$ cat config.mk
export PLATFORM = ihp-sg13g2
export DESIGN_NAME = clkdiv_controller
export DESIGN_NICKNAME = d
export VERILOG_FILES = /design/src/rtl/clkdiv_controller.sv
export SDC_FILE = /design/constraint.sdc
export NUM_CORES = 1
export LEC_CHECK = 0
export BUFFER_PORTS_ARGS = -buffer_cell sg13g2_buf_4
export CAP_MARGIN = 25
export CORE_UTILIZATION = 42
export DETAILED_ROUTE_END_ITERATION = 7
export PLACE_DENSITY = 0.67
export SETUP_SLACK_MARGIN = 0.1
export SYNTH_ARGS = -nofsm -noshare
export SYNTH_HDL_FRONTEND = slang
export SYNTH_SLANG_ARGS = --single-unit
$ cat constraint.sdc
create_clock -name clk_in -period 6.2 [get_ports clk_in]
set_input_delay 1.86 -clock clk_in [delete_from_list [all_inputs] [get_ports clk_in]]
set_output_delay 1.86 -clock clk_in [all_outputs]
set_load 0.02 [all_outputs]
$ cat src/rtl/clkdiv_controller.sv
// rtl/clkdiv_controller.sv - run-time programmable clock divider (ratio 2*H) with tick, start/stop and cfg handshake
// Optional output period_count is enabled by defining PERIOD_COUNT_EN.
module clkdiv_controller #(
    parameter int HALF_W       = 28,
    parameter int DEFAULT_HALF = 1
) (
    input  logic              clk_in,
    input  logic              reset,
    input  logic              start,
    input  logic              stop,
    input  logic              cfg_valid,
    input  logic [HALF_W-1:0] cfg_half,
    output logic              cfg_ready,
    output logic              clk_out,
    output logic              tick,
    output logic              busy,
`ifdef PERIOD_COUNT_EN
    output logic [15:0]       period_count,
`endif
    output logic [HALF_W-1:0] half_active
);

    localparam logic [HALF_W-1:0] ONE = HALF_W'(1);
    localparam logic [HALF_W-1:0] DEF = HALF_W'(DEFAULT_HALF);

    typedef enum logic [1:0] {
        S_IDLE     = 2'd0,
        S_RUN      = 2'd1,
        S_STOPPING = 2'd2
    } state_t;

    state_t            r_state;
    state_t            w_state_nxt;
    logic [HALF_W-1:0] r_cnt;
    logic [HALF_W-1:0] r_half;
    logic [HALF_W-1:0] r_pend_val;
    logic              r_pend;
    logic              r_clk;
    logic              r_tick;
    logic              r_first;
    logic [HALF_W-1:0] w_cfg_clamped;
    logic              w_accept;
    logic              w_wrap;

    // r_first spends one cycle after start so the first rise lands H+1 edges later
    always_comb begin
        w_cfg_clamped = (cfg_half == '0) ? ONE : cfg_half;
        w_accept      = cfg_valid && !r_pend;
        w_wrap        = !r_first && (r_cnt == (r_half - ONE));
        w_state_nxt   = r_state;
        case (r_state)
            S_IDLE: begin
                if (start && !stop) begin
                    w_state_nxt = S_RUN;
                end
            end
            S_RUN: begin
                if (stop) begin
                    w_state_nxt = S_STOPPING;
                end
            end
            S_STOPPING: begin
                if (w_wrap) begin
                    w_state_nxt = S_IDLE;
                end
            end
            default: w_state_nxt = S_IDLE;
        endcase
    end

    always_ff @(posedge clk_in) begin
        if (reset) begin
            r_state <= S_IDLE;
        end else begin
            r_state <= w_state_nxt;
        end
    end

    always_ff @(posedge clk_in) begin
        if (reset) begin
            r_cnt      <= '0;
            r_clk      <= 1'b0;
            r_tick     <= 1'b0;
            r_first    <= 1'b1;
            r_half     <= DEF;
            r_pend     <= 1'b0;
            r_pend_val <= DEF;
        end else begin
            r_tick <= 1'b0;
            case (r_state)
                S_IDLE: begin
                    r_cnt   <= '0;
                    r_clk   <= 1'b0;
                    r_first <= 1'b1;
                    if (w_accept) begin
                        r_half <= w_cfg_clamped;
                    end
                end
                S_RUN: begin
                    if (r_first) begin
                        r_first <= 1'b0;
                    end else if (w_wrap) begin
                        r_cnt  <= '0;
                        r_clk  <= ~r_clk;
                        r_tick <= ~r_clk;
                        // new H only at a falling toggle, so no phase is ever shortened
                        if (r_clk && r_pend) begin
                            r_half <= r_pend_val;
                            r_pend <= 1'b0;
                        end
                    end else begin
                        r_cnt <= r_cnt + ONE;
                    end
                    if (w_accept) begin
                        r_pend     <= 1'b1;
                        r_pend_val <= w_cfg_clamped;
                    end
                end
                S_STOPPING: begin
                    if (r_first) begin
                        r_first <= 1'b0;
                    end else if (w_wrap) begin
                        // either a 1->0 fall or a suppressed 0->1 rise: both end low
                        r_cnt <= '0;
                        r_clk <= 1'b0;
                        if (r_pend) begin
                            r_half <= r_pend_val;
                            r_pend <= 1'b0;
                        end else if (w_accept) begin
                            r_half <= w_cfg_clamped;
                        end
                    end else begin
                        r_cnt <= r_cnt + ONE;
                    end
                    if (w_accept && !w_wrap) begin
                        r_pend     <= 1'b1;
                        r_pend_val <= w_cfg_clamped;
                    end
                end
                default: begin
                    r_cnt <= '0;
                    r_clk <= 1'b0;
                end
            endcase
        end
    end

`ifdef PERIOD_COUNT_EN
    logic [15:0] r_pcount;

    always_ff @(posedge clk_in) begin
        if (reset) begin
            r_pcount <= 16'd0;
        end else if ((r_state == S_RUN) && w_wrap && !r_clk) begin
            r_pcount <= r_pcount + 16'd1;
        end
    end

    assign period_count = r_pcount;
`endif

    assign cfg_ready   = !r_pend;
    assign clk_out     = r_clk;
    assign tick        = r_tick;
    assign busy        = (r_state != S_IDLE);
    assign half_active = r_half;

endmodule

$ cat ihp-sg13g2_excerpts/config.mk
# Some lines of ihp-sg13g2/config.mk
# The design's config.mk overrides what is set with ?=.
export DONT_USE_CELLS += \
sg13g2_lgcp_1 \
sg13g2_sighold \
sg13g2_slgcp_1 \
sg13g2_dfrbp_2
export CORE_MARGIN ?= 17.5
export PLACE_DENSITY ?= 0.65
export MIN_ROUTING_LAYER    ?= Metal2
export MAX_ROUTING_LAYER    ?= Metal5
$ cat ihp-sg13g2_excerpts/tech.lef
# Some lines of ihp-sg13g2/lef/sg13g2_tech.lef
LAYER Metal2
  TYPE ROUTING ;
  DIRECTION VERTICAL ;
  PITCH 0.48 ;
  WIDTH 0.20 ;
END Metal2
LAYER Metal3
  TYPE ROUTING ;
  DIRECTION HORIZONTAL ;
  PITCH 0.42 ;
  WIDTH 0.20 ;
END Metal3
LAYER Metal4
  TYPE ROUTING ;
  DIRECTION VERTICAL ;
  PITCH 0.48 ;
  WIDTH 0.20 ;
END Metal4
LAYER Metal5
  TYPE ROUTING ;
  DIRECTION HORIZONTAL ;
  PITCH 0.42 ;
  WIDTH 0.20 ;
END Metal5
# Some lines of ihp-sg13g2/lef/sg13g2_stdcell.lef
SITE CoreSite
  CLASS CORE ;
  SIZE 0.48 BY 3.78 ;
END CoreSite
$ cat ihp-sg13g2_excerpts/setRC.tcl
# Some lines of ihp-sg13g2/setRC.tcl
# Resistance in kohm and capacitance in pF, per um of wire. Final timing uses extracted values instead.
set_layer_rc -layer Metal2 -resistance 2.53519E-03 -capacitance 1.69121E-04
set_layer_rc -layer Metal3 -resistance 1.54329E-03 -capacitance 1.82832E-04
set_layer_rc -layer Metal4 -resistance 6.31424E-04 -capacitance 1.66454E-04
set_layer_rc -layer Metal5 -resistance 6.84051E-04 -capacitance 8.57431E-05
set_wire_rc -signal -resistance 2.07259E-03 -capacitance 1.73072E-04
set_wire_rc -clock -resistance 2.48603E-03 -capacitance 1.44812E-04
$ cat ihp-sg13g2_excerpts/cells.lib
/* Excerpt of the cell library that the flow read, with its values unchanged. It holds, for a
   selection of cell families, the type with the most instances after synthesis. Some cells of the
   worst setup path after synthesis are included. Some of that path's arcs have their delay table,
   with only the index points near the path's slews and loads. Further tables are examples, with
   their first few index points only. Other cells, attributes and tables are omitted. */
/* ihp-sg13g2/lib/sg13g2_stdcell_typ_1p20V_25C.lib */
library (sg13g2_stdcell_typ_1p20V_25C) {
  delay_model : table_lookup;
  capacitive_load_unit (1,pf);
  leakage_power_unit : "1pW";
  time_unit : "1ns";
  voltage_unit : "1V";
  nom_temperature : 25;
  nom_voltage : 1.2;
  operating_conditions (sg13g2_stdcell_typ_1p20V_25C) {
    process : 1;
    temperature : 25;
    voltage : 1.2;
  }
  power_lut_template (POWER_7x7ds1) {
    variable_1 : input_transition_time;
    variable_2 : total_output_net_capacitance;
  }
  lu_table_template (TIMING_DELAY_7x7ds1) {
    variable_1 : input_net_transition;
    variable_2 : total_output_net_capacitance;
  }
  power_lut_template (passive_POWER_7x1ds1) {
    variable_1 : input_transition_time;
  }
  cell (sg13g2_buf_1) {
    area : 7.2576;
    cell_leakage_power : 110.317;
    pin (X) {
      direction : "output";
      function : "A";
      timing () {
        related_pin : "A";
        timing_sense : positive_unate;
        timing_type : combinational;
        cell_rise (TIMING_DELAY_7x7ds1) {
          index_1 ("0.0186, 0.0966, 0.174");
          index_2 ("0.0234, 0.039");
          values ( \
            "0.115315, 0.158891", \
            "0.149228, 0.192875", \
            "0.170779, 0.214343" \
          );
        }
      }
    }
    pin (A) {
      direction : "input";
      capacitance : 0.00226339;
    }
  }
  cell (sg13g2_dfrbpq_1) {
    area : 48.9888;
    cell_leakage_power : 510.516;
    pin (Q) {
      direction : "output";
      function : "IQ";
    }
    pin (CLK) {
      direction : "input";
      capacitance : 0.00276968;
      internal_power () {
        rise_power (passive_POWER_7x1ds1) {
          index_1 ("0.0186, 0.0966");
          values ( \
            "0.0110468, 0.0106605" \
          );
        }
      }
    }
    pin (D) {
      direction : "input";
      capacitance : 0.00141962;
    }
    pin (RESET_B) {
      direction : "input";
      capacitance : 0.00508666;
    }
    ff (IQ,IQN) {
      clear : "RESET_B'";
      clocked_on : "CLK";
      next_state : "D";
    }
  }
  cell (sg13g2_mux2_1) {
    area : 18.144;
    cell_leakage_power : 246.339;
    pin (X) {
      direction : "output";
      function : "(!S*A0)+(S*A1)";
      timing () {
        related_pin : "A0";
        timing_sense : positive_unate;
        timing_type : combinational;
        cell_rise (TIMING_DELAY_7x7ds1) {
          index_1 ("0.0186, 0.0966");
          index_2 ("0.001, 0.0234, 0.039");
          values ( \
            "0.0777625, 0.147273, 0.190965", \
            "0.112718, 0.182556, 0.226343" \
          );
        }
      }
      internal_power () {
        related_pin : "S";
        rise_power (POWER_7x7ds1) {
          index_1 ("0.0186, 0.0966, 0.174");
          index_2 ("0.001, 0.0234");
          values ( \
            "0.00907677, 0.00945737", \
            "0.00898543, 0.00934673", \
            "0.00895423, 0.00924473" \
          );
        }
      }
    }
    pin (A0) {
      direction : "input";
      capacitance : 0.00278055;
    }
    pin (A1) {
      direction : "input";
      capacitance : 0.00288461;
    }
    pin (S) {
      direction : "input";
      capacitance : 0.00505031;
    }
  }
  cell (sg13g2_nand2_1) {
    area : 7.2576;
    pin (Y) {
      direction : "output";
      function : "!(A*B)";
      timing () {
        related_pin : "B";
        timing_sense : negative_unate;
        timing_type : combinational;
        cell_fall (TIMING_DELAY_7x7ds1) {
          index_1 ("0.0186, 0.0966");
          index_2 ("0.001, 0.0234, 0.039");
          values ( \
            "0.0350609, 0.128175, 0.191859", \
            "0.0596944, 0.16506, 0.229528" \
          );
        }
      }
    }
    pin (A) {
      direction : "input";
      capacitance : 0.00288593;
    }
    pin (B) {
      direction : "input";
      capacitance : 0.00297812;
    }
  }
  cell (sg13g2_nor2_1) {
    area : 7.2576;
    cell_leakage_power : 82.9235;
    pin (Y) {
      direction : "output";
      function : "!(A+B)";
      timing () {
        related_pin : "B";
        timing_sense : negative_unate;
        timing_type : combinational;
        cell_rise (TIMING_DELAY_7x7ds1) {
          index_1 ("0.0186, 0.0966, 0.174");
          index_2 ("0.001, 0.0234");
          values ( \
            "0.0354437, 0.167884", \
            "0.0583183, 0.203188", \
            "0.0706742, 0.236449" \
          );
        }
      }
    }
    pin (A) {
      direction : "input";
      capacitance : 0.00304068;
    }
    pin (B) {
      direction : "input";
      capacitance : 0.00291906;
    }
  }
  cell (sg13g2_xnor2_1) {
    area : 14.5152;
    cell_leakage_power : 194.767;
    pin (Y) {
      direction : "output";
      function : "!(A^B)";
    }
    pin (A) {
      direction : "input";
      capacitance : 0.00562179;
    }
    pin (B) {
      direction : "input";
      capacitance : 0.00508831;
    }
  }
}
# Cells and area after synthesis, for the excerpt's cell types
# synth_cell_usage
cell	n	area_um2
dfrbpq_1	90	4409.0
nor2_1	84	609.6
mux2_1	63	1143.1
xnor2_1	36	522.5
buf_1	32	232.2
nand2_1	25	181.4
other types (28)	318	3371.8
total	648	10469.7

# Slew, load and delay along the worst setup path after synthesis
# OpenSTA, ideal clock, no wires.
# synth_launch
kind	input port to flip-flop
port_arrival_ns	1.8600
# synth_arcs
cell	arc	edges	in_slew_ns	fanout	output_load_pF	cell_delay_ns
nand2_1	B to Y	rise to fall	0.0000	5	0.0147	0.0844
nor2_1	A to Y	fall to rise	0.1066	1	0.0023	0.0754
buf_1	A to X	rise to rise	0.0476	10	0.0297	0.1455
buf_1	A to X	rise to rise	0.1292	10	0.0315	0.1809
a22oi_1	A2 to Y	rise to fall	0.1367	1	0.0028	0.0982
nor2_1	B to Y	fall to rise	0.0577	1	0.0028	0.0582
mux2_1	A0 to X	rise to rise	0.0511	1	0.0014	0.0936
# synth_path_end
t_arrival_ns	2.5960
required_time_ns	6.0819
setup_slack_ns	3.4858

==> flow_metrics.py <==
metrics = {
    "clock_tree": {
        "clockBufferDepth": 2,
        "ctsResizeCount": 0,
        "cts_buffers": 17,
        "cts_root_buf": "buf_8",
        "cts_tree": "done",
        "cts_setup_buffers": 0,
        "hold_buffers": 0,
        "clk_latency_ns": 0.30,
        "clock_sinks": 90,
        "path_clk_slew_ns": 0.03,
        "htreeDepth": 4,
    },
    "floorplan": {
        "die_area_mm2": 0.03721,
        "rows": 41,
        "core_mm2": 0.02440,
        "die_width_um": 192.9,
        "start_util": 0.4291,
        "die_h_um": 192.9,
        "num_io_pins": 65,
        "tapCellCount": 0,
    },
    "yosys": {
        "ys_seq_area_frac": 0.4211,
        "synth.distinct_cells": 34,
        "synth.avg_cell_area_um2": 16.16,
        "netlist_instances": 648,
        "synth_ff_type": "dfrbpq_1",
        "ys_seq_elements": 90,
        "yosys_warnings": 1,
        "syn_area_mm2": 0.01047,
    },
    "routing": {
        "ant_nets": 0,
        "drt-metal2-wl_um": 10800,
        "vias_per_cell": 5.994,
        "drtIter0Drc": 335,
        "route.metal3.wl_um": 8898,
        "wl_metal4_um": 635,
        "num_vias": 4879,
        "firstDrtPassIters": 4,
        "wire_per_inst_um": 24.99,
        "drc": 0,
        "highest_layer": "Metal5",
        "detail_route.wirelength_um": 20340,
    },
    "job": {
        "maxCapViolations": 0,
    },
    "final_layout": {
        "syn_to_final_growth_pct": 20.50,
        "final_cells": 814,
        "diodes": 0,
        "drive_above_1_share": 0.1057,
        "num-nets-final": 843,
        "final_core_util": 0.5171,
        "stdcell_area_mm2": 0.01262,
        "layout_common_cells": "90 x dfrbpq_1, 90 x tiehi, 84 x nor2_1",
    },
    "grt": {
        "antenna_found_initial": 0,
        "grt_pass1_vias": 4990,
        "grt_pass1_wl_um": 32160,
        "grt_use_total": 0.07604,
        "grt_max_degree": 17,
        "grt_overflow": 0,
    },
    "sta": {
        "worstMarginPinSlew_ns": 0.4007,
        "finalClockSkew_ns": 0.003934,
        "setup_viol": 0,
        "relSlewSlack": 0.8402,
        "finalMaxSlewViolations": 0,
        "drv_fanout": 1,
        "fin_tns_setup_ns": 0,
        "finalHoldViolations": 0,
        "rsz0062_at_grt": "no",
        "timing.fmax_ghz": 0.3144,
        "timing.final.crit_period_ns": 3.181,
        "finalCritPeriodShare": 0.5131,
    },
    "min_path": {
        "min-delay-path-class": "reg2reg",
    },
    "setup_path": {
        "crit_path_end_kind": "flop",
        "crit_path_max_incr_delay_ns": 0.39,
        "critical_path_class": "reg2reg",
        "crit_path_max_fanout": 8,
        "crit_slowest_cell": "o21ai_1",
        "path_cells": "nor4_2, nand4_1, nor4_2, nand4_1, nand3_1, nand4_1, o21ai_1, buf_1, buf_1, buf_1, mux2_1, nor2b_1",
        "crit_family": "simple AND/OR/NAND/NOR gates",
        "cp.arrival_ns": 3.36,
        "worstPathRequired_ns": 6.38,
        "worst_setup_path_start_kind": "flop",
        "worst-path-buf-inv": 3,
    },
    "placed_design": {
        "numPortBuffers": 64,
        "hpwl_um": 16320,
        "place_area_mm2": 0.01184,
        "dp_cells": 791,
        "gp_congestion": 0.5034,
    },
    "pwr": {
        "ir_drop_mv": 1.109,
        "p_per_area_mw_per_mm2": 123.5,
        "power_leakage_nw": 803.7,
    },
    "outcome": {
        "outcome": "finished with violations",
        "violations": "fanout limit",
    },
}
-- sequential cells by signal (all words and copies together), names as in the netlist --
name,count
r_first,1
r_pend_val,28
r_cnt,28
tick,1
half_active,28
r_state,2
r_pend,1
clk_out,1
-- worst paths after layout --
path | from | cells past startpoint | endpoint | slack [ns]
max | half_active[0]$_SDFFE_PP1P_ | 12 | r_pend_val[5]$_SDFFE_PP0P_ | 3.02
min | r_cnt[27]$_SDFFE_PP0N_ | 2 | r_cnt[27]$_SDFFE_PP0N_ | 0.34
max reg2reg | half_active[0]$_SDFFE_PP1P_ | 12 | r_pend_val[5]$_SDFFE_PP0P_ | 3.02
min reg2reg | r_cnt[27]$_SDFFE_PP0N_ | 2 | r_cnt[27]$_SDFFE_PP0N_ | 0.34
-- metrics by stage --
| stage | hold slack, ns | power [mW] | setup slack [ns] |
|---|---|---|---|
| floorplan | 0.2963 | 0.9391 | 3.486 |
| global placement | 0.3078 | 0.9864 | 2.910 |
| detailed placement | 0.3276 | 0.9896 | 2.838 |
| CTS | 0.3384 | 1.569 | 2.971 |
| global route | 0.3631 | 1.608 | 2.741 |
| finish | 0.3405 | 1.559 | 3.019 |
-- synth_stat cells (9+ instances only) --
cell	number	share of area
xnor2_1	36	0.050
nand4_1	17	0.018
inv_1	18	0.0094
buf_4	10	0.014
nor3_1	14	0.012
nor2b_1	57	0.049
buf_1	32	0.022
nand2b_1	9	0.0078
a21oi_1	16	0.014
mux2_1	63	0.11
xor2_1	20	0.028
nand3b_1	9	0.011
o21ai_1	14	0.012
dfrbpq_1	90	0.42
a22oi_1	31	0.032
nand2_1	25	0.017
nor2_1	84	0.058
nor4_1	21	0.022
nand3_1	24	0.021
-- report_power, final --
group          total (mW)  internal, mW  switching [mW]
sequential          0.818         0.804          0.0133
combinational       0.165        0.0777          0.0875
clock               0.576         0.389           0.186
total                1.56          1.27           0.287
-- cell families (layout without fill, tap and decap cells) --
| group | Yosys count | count (layout) | share of synthesized area |
|---|---|---|---|
| and+or+nand+nor | 299 | 299 | 0.2627 |
| DFF | 90 | 90 | 0.4211 |
| AOI/OAI and AO/OA | 71 | 71 | 0.07146 |
| buffers and inverters | 68 | 145 | 0.05719 |
| muxes | 63 | 63 | 0.1092 |
| xor gates and xnor gates | 56 | 56 | 0.07764 |
| other | 1 | 90 | 0.0006932 |
-- routing by layer --
| metal | GRT usage | up-vias |
|---|---|---|
| Metal3 | 0.1188 | 114 |
| Metal5 | 0 | - |
| Metal2 | 0.1917 | 2198 |
| Metal4 | 0.001199 | 4 |
| Metal1 | - | 2563 |
-- layout make-up --
| type | count | area, um2 |
|---|---|---|
| clock inverters | 6 | 32.66 |
| flip-flops and latches | 90 | 4409 |
| fillers | 1392 | 11780 |
| tie cells | 90 | 653.2 |
| multi-input cells | 489 | 5456 |
| inverters | 18 | 97.98 |
| clock buffers | 17 | 749.3 |
| repair buffers | 104 | 1219 |
-- worst min-delay path: cells and delay by family (launching register included) --
family,cells,cell delay (ns)
DFF,1,0.19
xor gates and xnor gates,1,0.09
and+or+nand+nor,1,0.03
Note: power is estimated with default switching activity, not from simulation.
